## config.mk

```make
export PLATFORM = ihp-sg13g2
export DESIGN_NAME = answer_arbiter
export DESIGN_NICKNAME = d
export VERILOG_FILES = /design/src/rtl/answer_arbiter.sv
export SDC_FILE = /design/constraint.sdc
export NUM_CORES = 1
export LEC_CHECK = 0
export BUFFER_PORTS_ARGS = -buffer_cell sg13g2_buf_2
export CELL_PAD_IN_SITES_DETAIL_PLACEMENT = 0
export CELL_PAD_IN_SITES_GLOBAL_PLACEMENT = 1
export CORE_MARGIN = 25
export CORE_UTILIZATION = 44
export CTS_CLUSTER_DIAMETER = 120
export DETAILED_ROUTE_END_ITERATION = 16
export PLACE_DENSITY = 0.83
export SYNTH_ARGS = -nofsm -noshare
export SYNTH_HDL_FRONTEND = slang
export SYNTH_SLANG_ARGS = --single-unit
```

## constraint.sdc

```tcl
create_clock -name clk -period 1.3 [get_ports clk]
set_input_delay 0.26 -clock clk [delete_from_list [all_inputs] [get_ports clk]]
set_output_delay 0.26 -clock clk [all_outputs]
set_load 0.02 [all_outputs]
```

## src/rtl/answer_arbiter.sv

```systemverilog
// Round sequencer and first-buzz arbiter for the quiz machine: synchronises host and
// contestant inputs, drives the countdown run/reset lines and latches the winning channel.
module answer_arbiter #(
    parameter int N = 4
) (
    input  logic         clk,
    input  logic         rst_n,
    input  logic         start,
    input  logic         clear,
    input  logic [N-1:0] btn,
    input  logic         time_up,
    output logic         cd_run,
    output logic         cd_rst_n,
    output logic [3:0]   winner,
    output logic [N-1:0] foul,
    output logic [N-1:0] excluded,
    output logic [1:0]   state,
    output logic         alarm
);

    localparam int S = N + 2;

    typedef enum logic [1:0] {
        IDLE    = 2'd0,
        COUNT   = 2'd1,
        LOCKED  = 2'd2,
        TIMEOUT = 2'd3
    } state_t;

    state_t       st;
    logic [S-1:0] raw;
    logic [S-1:0] sync1;
    logic [S-1:0] sync2;
    logic [S-1:0] prev;
    logic [S-1:0] rise;
    logic [N-1:0] btn_e;
    logic         start_e;
    logic         clear_e;
    logic [N-1:0] eligible;
    logic [3:0]   first_idx;
    logic [N-1:0] win_mask;

    assign raw = {clear, start, btn};

    // Two-flop synchroniser followed by a one-sample history for edge detection.
    always_ff @(posedge clk or negedge rst_n) begin
        if (!rst_n) begin
            sync1 <= '0;
            sync2 <= '0;
            prev  <= '0;
        end else begin
            sync1 <= raw;
            sync2 <= sync1;
            prev  <= sync2;
        end
    end

    assign rise     = sync2 & ~prev;
    assign btn_e    = rise[N-1:0];
    assign start_e  = rise[N];
    assign clear_e  = rise[N+1];
    assign eligible = btn_e & ~excluded;

    // Descending scan so the lowest eligible channel wins a tie.
    always_comb begin
        first_idx = 4'd0;
        for (int i = N - 1; i >= 0; i--) begin
            if (eligible[i]) first_idx = 4'(i + 1);
        end
    end

    always_comb begin
        win_mask = '0;
        for (int i = 0; i < N; i++) begin
            if (winner == 4'(i + 1)) win_mask[i] = 1'b1;
        end
    end

    always_ff @(posedge clk or negedge rst_n) begin
        if (!rst_n) begin
            st       <= IDLE;
            winner   <= 4'd0;
            foul     <= '0;
            excluded <= '0;
            cd_run   <= 1'b0;
            cd_rst_n <= 1'b0;
            alarm    <= 1'b0;
        end else if (clear_e) begin
            st       <= IDLE;
            winner   <= 4'd0;
            foul     <= '0;
            excluded <= '0;
            cd_run   <= 1'b0;
            cd_rst_n <= 1'b0;
            alarm    <= 1'b0;
        end else begin
            case (st)
                IDLE: begin
                    foul     <= foul | btn_e;
                    excluded <= excluded | btn_e;
                    if (start_e) begin
                        st       <= COUNT;
                        cd_rst_n <= 1'b1;
                        cd_run   <= 1'b1;
                    end
                end
                COUNT: begin
                    if (|eligible) begin
                        st     <= LOCKED;
                        winner <= first_idx;
                        cd_run <= 1'b0;
                    end else if (time_up || (&excluded)) begin
                        st     <= TIMEOUT;
                        cd_run <= 1'b0;
                        alarm  <= 1'b1;
                    end
                end
                LOCKED: begin
                    // Wrong answer: bar this contestant and resume the paused countdown.
                    if (start_e) begin
                        excluded <= excluded | win_mask;
                        winner   <= 4'd0;
                        st       <= COUNT;
                        cd_run   <= 1'b1;
                    end
                end
                TIMEOUT: begin
                    cd_run <= 1'b0;
                    alarm  <= 1'b1;
                end
                default: st <= IDLE;
            endcase
        end
    end

    assign state = st;

endmodule

```

# After elaboration in Yosys (flattened, before gate mapping)
# Index checks and enable logic that the tools add are counted.
# totals
ff_bits	35
word_cells	80
in_bits	9
out_inout_bits	17
# op_classes
reduce_logical	17
eq_ne	13
n_bitwise	7
muxes	33
# op_table
cell	count
$mux 4	10
$pmux 4 s2	2
$mux 1	13
$ne 3x3->1 const B	4
$or 4x4->4	3
$reduce_bool 3->1	4
$reduce_and 3->1	3
$eq 4x2->1 const B	2
$mux 2	4
$and 6x6->6	1
$not 6->6	1
$reduce_and 2->1	3
$and 4x4->4	1
$eq 2x2->1 const B	2
$eq 4x1->1 const B	1
$eq 4x3->1 const B	1
$ne 4x4->1 const B	1
$not 4->4	1
$pmux 2 s2	1
$reduce_and 4->1	1
$reduce_bool 2->1	2
$reduce_or 4->1	1
$mux 3	1
$ne 3x1->1 const B	1
other kinds (6)	6

# Logic depth before layout (Yosys ltp)
# Gate-level depths: netlist of the first run.
# depth
depth_word	10
ltp_mapped	7
mapped_depth_nobuf	5

# Least setup slack after synthesis of the first run
# No wires, ideal clock.
# synth_path
kind	register to register
start	reg st[0], in the netlist state[0]
end	reg winner[0]
slack_ns	0.328
t_arrival_ns	0.849
setup_ns	0.123
required_ns	1.177
n_path_buf	2
period_less_slack_ns	0.972
path_stages_with_launch	7
cell_sequence	dfrbpq_1 -> buf_8 -> nand2b_1 -> buf_4 -> o21ai_1 -> nor2_2 -> mux2_1
# synth_between
elab_chain_cells	3
elab_cells_between_ends	8
classes_between	eq/ne: 4; mux: 2; reduce/logical: 2
# synth_rtl
item	line	rtl
start: declaration	30	state_t st;
start signal: assignment	81	st <= IDLE;
start signal: assignment	89	st <= IDLE;
start signal: assignment	102	st <= COUNT;
$eq 2x1->1 or $eq 2x2->1 (tied branches)	97	case (st)
$ne 3x3->1 (no source line), or another cell as far along	n/a	
$reduce_and 3->1 (no source line) or $mux 4 (tied branches)	n/a	
end signal: assignment	110	winner <= first_idx;
end: declaration	14	output logic [3:0] winner,
# Parallel ways exist; a longest one is shown, timed or not.
# A chain may end at the register's enable or synchronous reset.

# Final worst setup path of the first run
# layout_path
start	reg excluded[1]
end	reg winner[0]
# layout_between
elab_chain_cells	7
elab_cells_between_ends	10
classes_between	eq/ne: 1; mux: 5; bitwise: 2; reduce/logical: 2
# layout_rtl
item	line	rtl
start: declaration	16	output logic [N-1:0] excluded,
start signal: assignment	100	excluded <= excluded | btn_e;
start signal: assignment	121	excluded <= excluded | win_mask;
$not 4->4 (*)	62	assign eligible = btn_e & ~excluded;
$and 4x4->4 (*)	62	
$mux 4 (2 in series)	68	if (eligible[i]) first_idx = 4'(i + 1);
$mux 4	108	if (|eligible) begin
$pmux 4 s2	97	
$mux 4	88	end else if (clear_e) begin
# Every way passes the cells marked *; elsewhere a longest branch is shown, timed or not. The select of a mux whose other input is x is not followed.

==> out/summary.txt, run 1 <==
status = complete, no violations
Crit. End Element = flop
Die Span Y = 125 um
layout cell share with drive strength beyond 1 = 22.9%
TAP cells = 0
post-synthesis cell area = 2480 sq um
Die Width = 125 um
Layout Cells excl Fill = 166
Slew headroom = 90.0%
Yosys cell types = 26
commonest non-fill, non-tap cell in the layout = dfrbpq_1
Worst Path Required = 1.40 ns
I/O Buffers = 24
worst hold-check path type = input port to flop
setup TNS = 0 ns
unrepaired setup endpoints after global routing = no
Period minus WS final = 1.02 ns
max-fanout violation count = 0
setup ws final = 0.279 ns
DR WL/cell = 24.7 um
Syn Nets = 131
Initial Util = 46.4%
pin slew with the least headroom to its limit = 0.250 ns
number of global-route vias before repair = 1042
Final ANT Viol Nets = 0
Boundary Pins = 26
Max-Cap Viols = 0
period utilization = 78.6%
die area = 15600 sq um
P per Cell Area = 897 nW/um^2
CTS resizes = 0
initial detailed-routing violation count = 19
global route overflow = 0
Setup WS pre-CTS = 0.294 ns
synthesized area per cell = 20.3 sq um
CP arrival = 1.12 ns
clock buffer count from CTS = 9
FP Rows = 19
drt total wl = 4110 um
cell total after placement = 151
largest net degree at the start of global routing = 9
first-pass GRT wire length = 6620 um
Clock transition at path regs = 0.04 ns
Root Driver = buf_4
synthesized instance count = 122
CTS tree = done
Final setup violation count = 0
final hold vios = 0
DRC = 0
Max Freq = 0.979 GHz
Max Slew Vio Count = 0
Post-DP HPWL = 3090 um
Metal2 Usage GRT = 9.31%
sequential share of the synthesized area = 67.2%
Max Root-Sink Buffers = 2
H-tree depth = 3
core area = 5340 sq um
Total GRT Usage = 3.93%
Sinks on Clock Net = 34
Net count, final = 171
Post-CTS Setup Inserts = 0
#FFs+latches synth = 34
DR vias = 996
Worst-Skew Late Latency = 0.21 ns
Worst setup SP type = flop
Metal4 Track Usage GR = 0%
GPL Wtd Cong = 0.507
CP Max Fanout = 5
Post-synth top flop = dfrbpq_1
Area growth syn-to-layout = 16.2%
Worst VDD drop = 8.81 mV
CP Class = flop to flop
leak pwr = 165 nW
clk_skew = 0.00470 ns
Yosys Warn Count = 1
Pre-Repair DR Iteration Count = 4
initial antenna violation count = 0
diode count = 0
Hold WS = 0.131 ns
DR vias/cell = 6.00
Post-CTS Hold Buffers = 0
Metal3 usage = 6.68%
commonest cells after routing, fill and taps aside = 34 x dfrbpq_1, 24 x buf_2, 15 x inv_1, 15 x a21oi_1, 10 x buf_4
gr busiest metal = Metal2
synthesized netlist by cell type (3+ instances only):
cell type / count / area [sq um]
o21ai_1: 7 / 63.5
nor2b_1: 5 / 45.4
nand2b_1: 4 / 36.3
a21oi_1: 15 / 136
inv_1: 9 / 49.0
dfrbpq_1: 34 / 1670
nor2_1: 9 / 65.3
nand3_1: 3 / 27.2
nand2_1: 9 / 65.3
mux2_1: 3 / 54.4
metal layers:
layer / share of wire (%) / wire length (um)
Metal5: 0 / 0
Metal4: 2.6 / 106
Metal3: 47 / 1940
Metal2: 50 / 2060
state kept, by name, summed over array words and instances (netlist names):
register  cells
prev          6
alarm         1
sync1         6
cd_run        1
state         2
excluded      4
foul          4
winner        3
sync2         6
cd_rst_n      1
path summary, 6_finish.rpt:
check | startpoint | end | slack (ns) | cells after the start
setup / recovery | excluded[1]$_DFFE_PN0P_ | winner[0]$_DFFE_PN0P_ | 0.28 | 5
hold / removal | btn[2] | sync1[2]$_DFF_PN0_ | 0.13 | 1
setup reg to reg | excluded[1]$_DFFE_PN0P_ | winner[0]$_DFFE_PN0P_ | 0.28 | 5
hold reg to reg | sync1[1]$_DFF_PN0_ | sync2[1]$_DFF_PN0_ | 0.19 | 0
max in group asynchronous | rst_n | sync2[5]$_DFF_PN0_ | 0.69 | 3
min in group asynchronous | rst_n | sync2[1]$_DFF_PN0_ | 0.27 | 1
worst max-delay path: stages, from the launching register on:
cell	delay (ns)
dfrbpq_1	0.21
inv_1	0.07
a22oi_1	0.21
a21oi_2	0.13
nor2_2	0.12
mux2_1	0.18
where the power goes:
part	total [mW]	switching, mW	internal [mW]
registers	1.65	0.0690	1.58
logic	0.412	0.249	0.163
clock network	0.518	0.251	0.267
total	2.58	0.569	2.01
through the flow:
stage          util [%]  power (mW)  area [sq um]
6_report           53.9        2.58          2880
5_1_grt            53.9        2.72          2880
3_3_place_gp       50.8        2.08          2720
2_1_floorplan         -        1.92          2480
4_1_cts            53.9        2.62          2880
3_5_place_dp       50.8        2.09          2720
final cells by class:
type,instances,area (sq um)
Clock buffer,9,131
Clock inverter,6,32.7
Fill cell,313,2460
Inverter,9,49.0
Multi-Input combinational cell,74,704
Sequential cell,34,1670
Tie cell,1,7.26
Timing Repair Buffer,33,290
cells by family after synthesis:
| family | after synthesis | synth area share, % |
|---|---|---|
| simple gates | 45 | 16.1 |
| other cells | 1 | 0.293 |
| buf+inv | 13 | 4.10 |
| compound gates | 26 | 10.1 |
| mux | 3 | 2.20 |
| flops | 34 | 67.2 |
No activity file was read; power rests on OpenSTA's default activity.
==> inputs of run 2 (changes only) <==
--- a/config.mk
+++ b/config.mk
@@ -5,6 +5,7 @@
 export SDC_FILE = /design/constraint.sdc
 export NUM_CORES = 1
 export LEC_CHECK = 0
+export ABC_AREA = 1
 export BUFFER_PORTS_ARGS = -buffer_cell sg13g2_buf_2
 export CELL_PAD_IN_SITES_DETAIL_PLACEMENT = 0
 export CELL_PAD_IN_SITES_GLOBAL_PLACEMENT = 1
==> constraint.sdc (replaced) <==
create_clock -name clk -period 1 [get_ports clk]
set_input_delay 0.2 -clock clk [delete_from_list [all_inputs] [get_ports clk]]
set_output_delay 0.2 -clock clk [all_outputs]
set_load 0.02 [all_outputs]
==> run 2 against run 1 <==
  * Combinational power increased by 70%
  * Clock-buffer cell count unchanged
  * Register-to-register slack got worse by 0.19 ns
  * Sequential share of layout area decreased by 1.9 points
  * Synthesized area increased by 2.6%
  * Clock skew increased by 0.0024 ns
  * Total power increased by 40%
  * Non-clock buffer count unchanged
  * Final cell count increased by 10%
  * Worst hold slack got worse by 0.065 ns
  * Critical path type unchanged
  * Largest cell class unchanged
==> out/summary.txt, run 2 <==
status = complete, no violations (unchanged)
sequential share of the synthesized area = 65.5% (was 67.2%)
setup ws final = 0.0898 ns (was 0.279 ns)
worst r2r src = state[1]$_DFFE_PN0P_ (was excluded[1]$_DFFE_PN0P_)
Hold Crit Depth = 1 (unchanged)
Initial Util = 47.0% (was 46.4%)
H-tree depth = 3 (unchanged)
Post-synth top cells = 34 x dfrbpq_1, 19 x nand2_1, 16 x inv_1, 16 x nor2_1, 12 x a21oi_1 (was 34 x dfrbpq_1, 15 x a21oi_1, 9 x inv_1, 9 x nand2_1, 9 x nor2_1)
sequential power share = 62.1% (was 64.0%)
I/O Buffers = 24 (unchanged)
drt total wl = 4360 um (was 4110 um)
synthesized instance count = 137 (was 122)
Worst setup SP type = flop (unchanged)
Die Width = 126 um (was 125 um)
Worst Hold End = sync1[3]$_DFF_PN0_ (was sync1[2]$_DFF_PN0_)
Post-synth top flop = dfrbpq_1 (unchanged)
clock buffer count from CTS = 9 (unchanged)
period utilization = 91.0% (was 78.6%)
final hold vios = 0 (unchanged)
initial antenna violation count = 0 (unchanged)
commonest non-fill, non-tap cell in the layout = dfrbpq_1 (unchanged)
leak pwr = 166 nW (was 165 nW)
Final setup violation count = 0 (unchanged)
Area growth syn-to-layout = 17.4% (was 16.2%)
Total GRT Usage = 4.07% (was 3.93%)
Clock transition at path regs = 0.04 ns (about the same)
Worst-Skew Late Latency = 0.22 ns (was 0.21 ns)
setup TNS = 0 ns (unchanged)
number of global-route vias before repair = 1062 (was 1042)
GPL Wtd Cong = 0.496 (was 0.507)
DR vias/cell = 5.58 (was 6.00)
Clock power frac = 18.4% (was 20.1%)
post-synthesis cell area = 2540 sq um (was 2480 sq um)
worst hold-check path type = input port to flop (unchanged)
dominant cell type by area after synthesis = dfrbpq_1 (unchanged)
core area = 5410 sq um (was 5340 sq um)
Worst R2R End = excluded[2]$_DFFE_PN0P_ (was winner[0]$_DFFE_PN0P_)
clk_skew = 0.00712 ns (was 0.00470 ns)
Max Freq = 1.10 GHz (was 0.979 GHz)
DR vias = 1022 (was 996)
#FFs+latches synth = 34 (unchanged)
Setup WS pre-CTS = 0.0687 ns (was 0.294 ns)
Worst VDD drop = 7.93 mV (was 8.81 mV)
max-fanout violation count = 0 (unchanged)
synthesized area per cell = 18.6 sq um (was 20.3 sq um)
synth top area cells = dfrbpq_1 66%, nand2_1 5.4%, nor2_1 4.6% (was dfrbpq_1 67%, a21oi_1 5.5%, nand2_1 2.6%)
Max Root-Sink Buffers = 2 (unchanged)
initial detailed-routing violation count = 101 (was 19)
final instance area = 2980 sq um (was 2880 sq um)
global route overflow = 0 (unchanged)
Reg2Reg Setup Slack = 0.09 ns (was 0.28 ns)
Post-CTS Hold Buffers = 0 (unchanged)
DR WL/cell = 23.8 um (was 24.7 um)
largest registers = prev: 6 flops, sync1: 6 flops, sync2: 6 flops (unchanged)
P per Cell Area = 1210 nW/um^2 (was 897 nW/um^2)
CP Class = flop to flop (unchanged)
DRC = 0 (unchanged)
Final ANT Viol Nets = 0 (unchanged)
Pre-Repair DR Iteration Count = 4 (unchanged)
layout cell share with drive strength beyond 1 = 31.1% (was 22.9%)
Switching Fraction = 24.3% (was 22.0%)
Fill cells = 303 (was 313)
pin slew with the least headroom to its limit = 0.252 ns (was 0.250 ns)
die area = 15900 sq um (was 15600 sq um)
FP Rows = 19 (unchanged)
first-pass GRT wire length = 6830 um (was 6620 um)
Syn Nets = 146 (was 131)
post-synth top area share = 65.5% (was 67.2%)
R2R depth = 6 (was 5)
Yosys Warn Count = 1 (unchanged)
Sinks on Clock Net = 34 (unchanged)
Boundary Pins = 26 (unchanged)
Worst Path Required = 1.09 ns (was 1.40 ns)
Post-DP HPWL = 3440 um (was 3090 um)
Period minus WS final = 0.910 ns (was 1.02 ns)
HP Start = btn[3] (was btn[2])
largest net degree at the start of global routing = 9 (unchanged)
Die Span Y = 126 um (was 125 um)
Slew headroom = 89.9% (was 90.0%)
Max-Cap Viols = 0 (unchanged)
CP Max Fanout = 4 (was 5)
Root Driver = buf_4 (unchanged)
combinational power share = 19.4% (was 16.0%)
internal power = 2.73 mW (was 2.01 mW)
CP arrival = 1.00 ns (was 1.12 ns)
diode count = 0 (unchanged)
most frequent cell after synthesis = dfrbpq_1 (unchanged)
Net count, final = 188 (was 171)
Yosys cell types = 21 (was 26)
Placed Area = 2790 sq um (was 2720 sq um)
unrepaired setup endpoints after global routing = no (unchanged)
Crit. End Element = flop (unchanged)
CTS tree = done (unchanged)
TAP cells = 0 (unchanged)
Switch Pwr = 877 uW (was 569 uW)
Max Slew Vio Count = 0 (unchanged)
commonest cells after routing, fill and taps aside = 32 x dfrbpq_1, 24 x buf_2, 22 x inv_1 (was 34 x dfrbpq_1, 24 x buf_2, 15 x inv_1, 15 x a21oi_1, 10 x buf_4)
## run 2: changes by cell type after synthesis, moves of 3 or more
cell	before	now
nand2_1	9	19
inv_1	9	16
nor2_1	9	16
nor2_2	1	7
o21ai_1	7	2
nand2b_1	4	0
nor3_2	0	4
a21oi_1	15	12
inv_2	0	3
mux2_1	3	0
nand2_2	0	3
nand3_1	3	6
## run 2: worst max-delay path by stage
stage                    startpoint                       to  slack, ns  cells past startpoint
2_1_floorplan  state[0]$_DFFE_PN0P_       cd_run$_DFFE_PN0P_       0.11                      7
3_3_place_gp   state[0]$_DFFE_PN0P_       cd_run$_DFFE_PN0P_        0.1                      7
3_5_place_dp   state[0]$_DFFE_PN0P_    winner[1]$_DFFE_PN0P_       0.07                      6
4_1_cts        state[0]$_DFFE_PN0P_    winner[1]$_DFFE_PN0P_       0.05                      6
5_1_grt        state[1]$_DFFE_PN0P_  excluded[2]$_DFFE_PN0P_      0.004                      6
6_report       state[1]$_DFFE_PN0P_  excluded[2]$_DFFE_PN0P_       0.09                      6
## run 2: cell type report
| type | instances | area (sq um) | share of cell area, % |
|---|---|---|---|
| flip-flops and latches | 34 | 1670 | 55.9 |
| clock buffers | 9 | 131 | 4.38 |
| clock inverters | 6 | 32.7 | 1.09 |
| repair buffers | 33 | 283 | 9.48 |
| multi-input cells | 81 | 753 | 25.2 |
| tie cells | 1 | 7.26 | 0.243 |
| inverters | 19 | 109 | 3.65 |
## run 2: routing by layer
| layer | vias to the layer above | global-route usage, % | wire length (um) |
|---|---|---|---|
| Metal5 | - | 0 | 0 |
| Metal2 | 436 | 10.5 | 2330 |
| Metal1 | 551 | - | - |
| Metal4 | 0 | 0 | 220 |
| Metal3 | 35 | 6.29 | 1810 |
## run 2: power by group through the flow
stage / sequential (mW) / clock (mW) / combinational, mW
after global placement: 2.25 / 0 / 0.689
after detailed placement: 2.26 / 0 / 0.699
final: 2.24 / 0.665 / 0.700
after CTS: 2.24 / 0.683 / 0.703
after global routing: 2.27 / 0.754 / 0.785
after floorplan: 2.34 / 0 / 0.315
## run 2: kinds of logic (layout without fill, tap and decap cells)
kind of cell	Yosys count	in the layout	synth area share (%)
simple gates	67	67	24.3
other cells	1	1	0.286
buf+inv	21	67	4.85
compound gates	14	14	5.00
flops	34	34	65.5
## run 2: worst max-delay path: stages, from the launching register on
cell and delay (ns):
dfrbpq_2 0.21, inv_2 0.05, nor2_2 0.10, nand3_1 0.13
o21ai_1 0.14, nand2_1 0.08, a21oi_1 0.07
## run 2: repair_timing
item / 4_1_cts / 5_1_grt
gates resized for setup: 0 / 4
setup buffers: 0 / 3
hold endpoints to repair: 0 / 0
endpoints found under the setup margin: 0 / 5
## run 2: per-stage QoR
step | std cells | util [%] | hold slack [ns] | power, mW
2_1_floorplan | 137 | - | 0.184 | 2.66
3_3_place_gp | 165 | 51.5 | 0.184 | 2.94
3_5_place_dp | 165 | 51.5 | 0.186 | 2.96
4_1_cts | 180 | 54.5 | 0.0554 | 3.63
5_1_grt | 183 | 55.1 | 0.0407 | 3.80
6_report | 183 | 55.1 | 0.0662 | 3.61
==> inputs of run 3 (changes only) <==
--- a/config.mk
+++ b/config.mk
@@ -6,13 +6,15 @@
 export NUM_CORES = 1
 export LEC_CHECK = 0
 export ABC_AREA = 1
-export BUFFER_PORTS_ARGS = -buffer_cell sg13g2_buf_2
+export BUFFER_PORTS_ARGS = -buffer_cell sg13g2_buf_4
 export CELL_PAD_IN_SITES_DETAIL_PLACEMENT = 0
 export CELL_PAD_IN_SITES_GLOBAL_PLACEMENT = 1
 export CORE_MARGIN = 25
 export CORE_UTILIZATION = 44
+export CTS_BUF_LIST = sg13g2_buf_8 sg13g2_buf_16
 export CTS_CLUSTER_DIAMETER = 120
 export DETAILED_ROUTE_END_ITERATION = 16
+export GPL_ROUTABILITY_DRIVEN = 0
 export PLACE_DENSITY = 0.83
 export SYNTH_ARGS = -nofsm -noshare
 export SYNTH_HDL_FRONTEND = slang
==> run 3 against run 2 <==
  * Sequential share of layout area down 4.1 points
  * Critical path depth is 1 higher
  * Core utilization up 4.3 points
  * Register-to-register slack lost 0.02 ns
  * Fmax fell by 2.6%
  * Non-clock buffer count up 3
  * Design area up 7.7%
==> out/summary.txt, run 3 (synthesis results as in run 2) <==
status = complete, no violations (unchanged)
DR vias = 1003 (was 1022)
pin slew with the least headroom to its limit = 0.208 ns (was 0.252 ns)
Max Root-Sink Buffers = 2 (unchanged)
TAP cells = 0 (unchanged)
Worst setup SP type = flop (unchanged)
Crit path largest cell delay = 0.20 ns (was 0.21 ns)
Post-CTS Hold Buffers = 0 (unchanged)
DRC = 0 (unchanged)
largest net degree at the start of global routing = 9 (unchanged)
final instance area = 3220 sq um (was 2980 sq um)
CP top delay family = simple AND/OR/NAND/NOR gates (unchanged)
max-fanout violation count = 0 (unchanged)
Fill cells = 284 (was 303)
drt total wl = 4320 um (was 4360 um)
Post-DP HPWL = 3350 um (was 3440 um)
final hold vios = 0 (unchanged)
number of global-route vias before repair = 1069 (was 1062)
final core occ = 59.4% (was 55.1%)
H-tree depth = 3 (unchanged)
Worst-Skew Late Latency = 0.17 ns (was 0.22 ns)
Root Driver = buf_8 (was buf_4)
Reg2Reg Setup Slack = 0.07 ns (was 0.09 ns)
Hold Crit Depth = 1 (unchanged)
Worst Path Required = 1.04 ns (was 1.09 ns)
setup ws final = 0.0659 ns (was 0.0898 ns)
CP Max Fanout = 4 (unchanged)
I/O Buffers = 24 (unchanged)
core area = 5410 sq um (unchanged)
Max-Cap Viols = 0 (unchanged)
DR vias/cell = 5.39 (was 5.58)
worst r2r src = state[1]$_DFFE_PN0P_ (unchanged)
CP Class = flop to flop (unchanged)
CP Cell Sequence = inv_2, nor2_2, nand3_1, buf_1, o21ai_1, nand2_1, a21oi_1 (was inv_2, nor2_2, nand3_1, o21ai_1, nand2_1, a21oi_1)
clock buffer count from CTS = 9 (unchanged)
Die Span Y = 126 um (unchanged)
Worst VDD drop = 13.6 mV (was 7.93 mV)
Worst Hold End = sync1[3]$_DFF_PN0_ (unchanged)
first-pass GRT wire length = 7040 um (was 6830 um)
Crit. End Element = flop (unchanged)
largest registers = prev: 6 flops, sync1: 6 flops, sync2: 6 flops (unchanged)
Area growth syn-to-layout = 26.5% (was 17.4%)
die area = 15900 sq um (unchanged)
Period minus WS final = 0.934 ns (was 0.910 ns)
commonest cells after routing, fill and taps aside = 33 x dfrbpq_1, 24 x buf_4, 22 x inv_1 (was 32 x dfrbpq_1, 24 x buf_2, 22 x inv_1)
layout cell share with drive strength beyond 1 = 30.6% (was 31.1%)
global route overflow = 0 (unchanged)
clk_skew = 0.00272 ns (was 0.00712 ns)
unrepaired setup endpoints after global routing = yes (was no)
DR WL/cell = 23.2 um (was 23.8 um)
P per Cell Area = 1280 nW/um^2 (was 1210 nW/um^2)
Final ANT Viol Nets = 0 (unchanged)
Max Slew Vio Count = 0 (unchanged)
Sinks on Clock Net = 34 (unchanged)
R2R depth = 7 (was 6)
CTS tree = done (unchanged)
Slew headroom = 91.7% (was 89.9%)
Final setup violation count = 0 (unchanged)
Setup WS pre-CTS = 0.0980 ns (was 0.0687 ns)
Max Freq = 1.07 GHz (was 1.10 GHz)
CP arrival = 0.97 ns (was 1.00 ns)
initial detailed-routing violation count = 81 (was 101)
Boundary Pins = 26 (unchanged)
Initial Util = 47.0% (unchanged)
setup TNS = 0 ns (unchanged)
Net count, final = 191 (was 188)
Design Power = 4.10 mW (was 3.61 mW)
Pre-Repair DR Iteration Count = 4 (unchanged)
HP Start = btn[3] (unchanged)
slowest stage cell, crit path = dfrbpq_2 (unchanged)
FP Rows = 19 (unchanged)
diode count = 0 (unchanged)
Worst R2R End = excluded[1]$_DFFE_PN0P_ (was excluded[2]$_DFFE_PN0P_)
commonest non-fill, non-tap cell in the layout = dfrbpq_1 (unchanged)
initial antenna violation count = 0 (unchanged)
worst hold-check path type = input port to flop (unchanged)
Storage cell area = 1670 sq um (about the same)
period utilization = 93.4% (was 91.0%)
Clock transition at path regs = 0.03 ns (was 0.04 ns)
multi-input gate area in the final layout = 746 sq um (was 753 sq um)
Die Width = 126 um (unchanged)
Total GRT Usage = 4.22% (was 4.07%)
WP buf/inv = 2 (was 1)
leak pwr = 160 nW (was 166 nW)
Placed Area = 2920 sq um (was 2790 sq um)
run 3: cell types whose count changed in the layout (fill, tap and decap cells not counted):
cell and delta:
nor2_1 +1, buf_2 -21, dfrbpq_1 +1, nor2_2 -1, buf_4 +15, buf_8 +9, dfrbpq_2 -1, nand2_1 +1
nand2_2 -1
run 3: final cells by class:
| class | instances | share of cell area (%) |
|---|---|---|
| sequential | 34 | 51.9 |
| tie | 1 | 0.226 |
| timing repair buffer | 36 | 13.7 |
| clock inverter | 6 | 1.02 |
| multi-input combinational | 81 | 23.2 |
| clock buffer | 9 | 6.60 |
| inverter | 19 | 3.39 |
run 3: worst max-delay path by stage:
stage          cells past startpoint  slack [ns]                  from                      end
2_1_floorplan                      7        0.11  state[0]$_DFFE_PN0P_       cd_run$_DFFE_PN0P_
6_report                           7        0.07  state[1]$_DFFE_PN0P_  excluded[1]$_DFFE_PN0P_
4_1_cts                            6        0.03  state[1]$_DFFE_PN0P_  excluded[2]$_DFFE_PN0P_
5_1_grt                            6       -0.02  state[1]$_DFFE_PN0P_  excluded[2]$_DFFE_PN0P_
3_5_place_dp                       6         0.1  state[1]$_DFFE_PN0P_  excluded[2]$_DFFE_PN0P_
3_3_place_gp                       7        0.11  state[0]$_DFFE_PN0P_       cd_run$_DFFE_PN0P_
run 3: worst register-to-register path, delay by kind of cell (launching register included):
family | cells | stage delay [ns]
simple gates | 3 | 0.31
flops | 1 | 0.20
buf+inv | 2 | 0.14
compound gates | 2 | 0.15
run 3: stage by stage:
stage / hold slack [ns] / std cells
after floorplan: 0.184 / 137
after global routing: 0.105 / 186
after global placement: 0.184 / 165
after CTS: 0.114 / 180
final: 0.122 / 186
after detailed placement: 0.184 / 165
run 3: repair_timing:
item / in CTS / in global routing
setup buffers: 0 / 6
endpoints found under the setup margin: 0 / 7
gates resized for setup: 0 / 1
run 3: routing by layer:
metal | wire (um) | GRT usage [%] | share of wire [%]
Metal5 | 0 | 0 | 0
Metal4 | 137 | 0.264 | 3.2
Metal3 | 1840 | 6.20 | 42
Metal2 | 2350 | 11.0 | 54
run 3: power breakdown:
group	internal [mW]	total [mW]	switching (mW)
combinational	0.355	0.799	0.444
sequential	2.13	2.25	0.127
clock	0.677	1.05	0.372
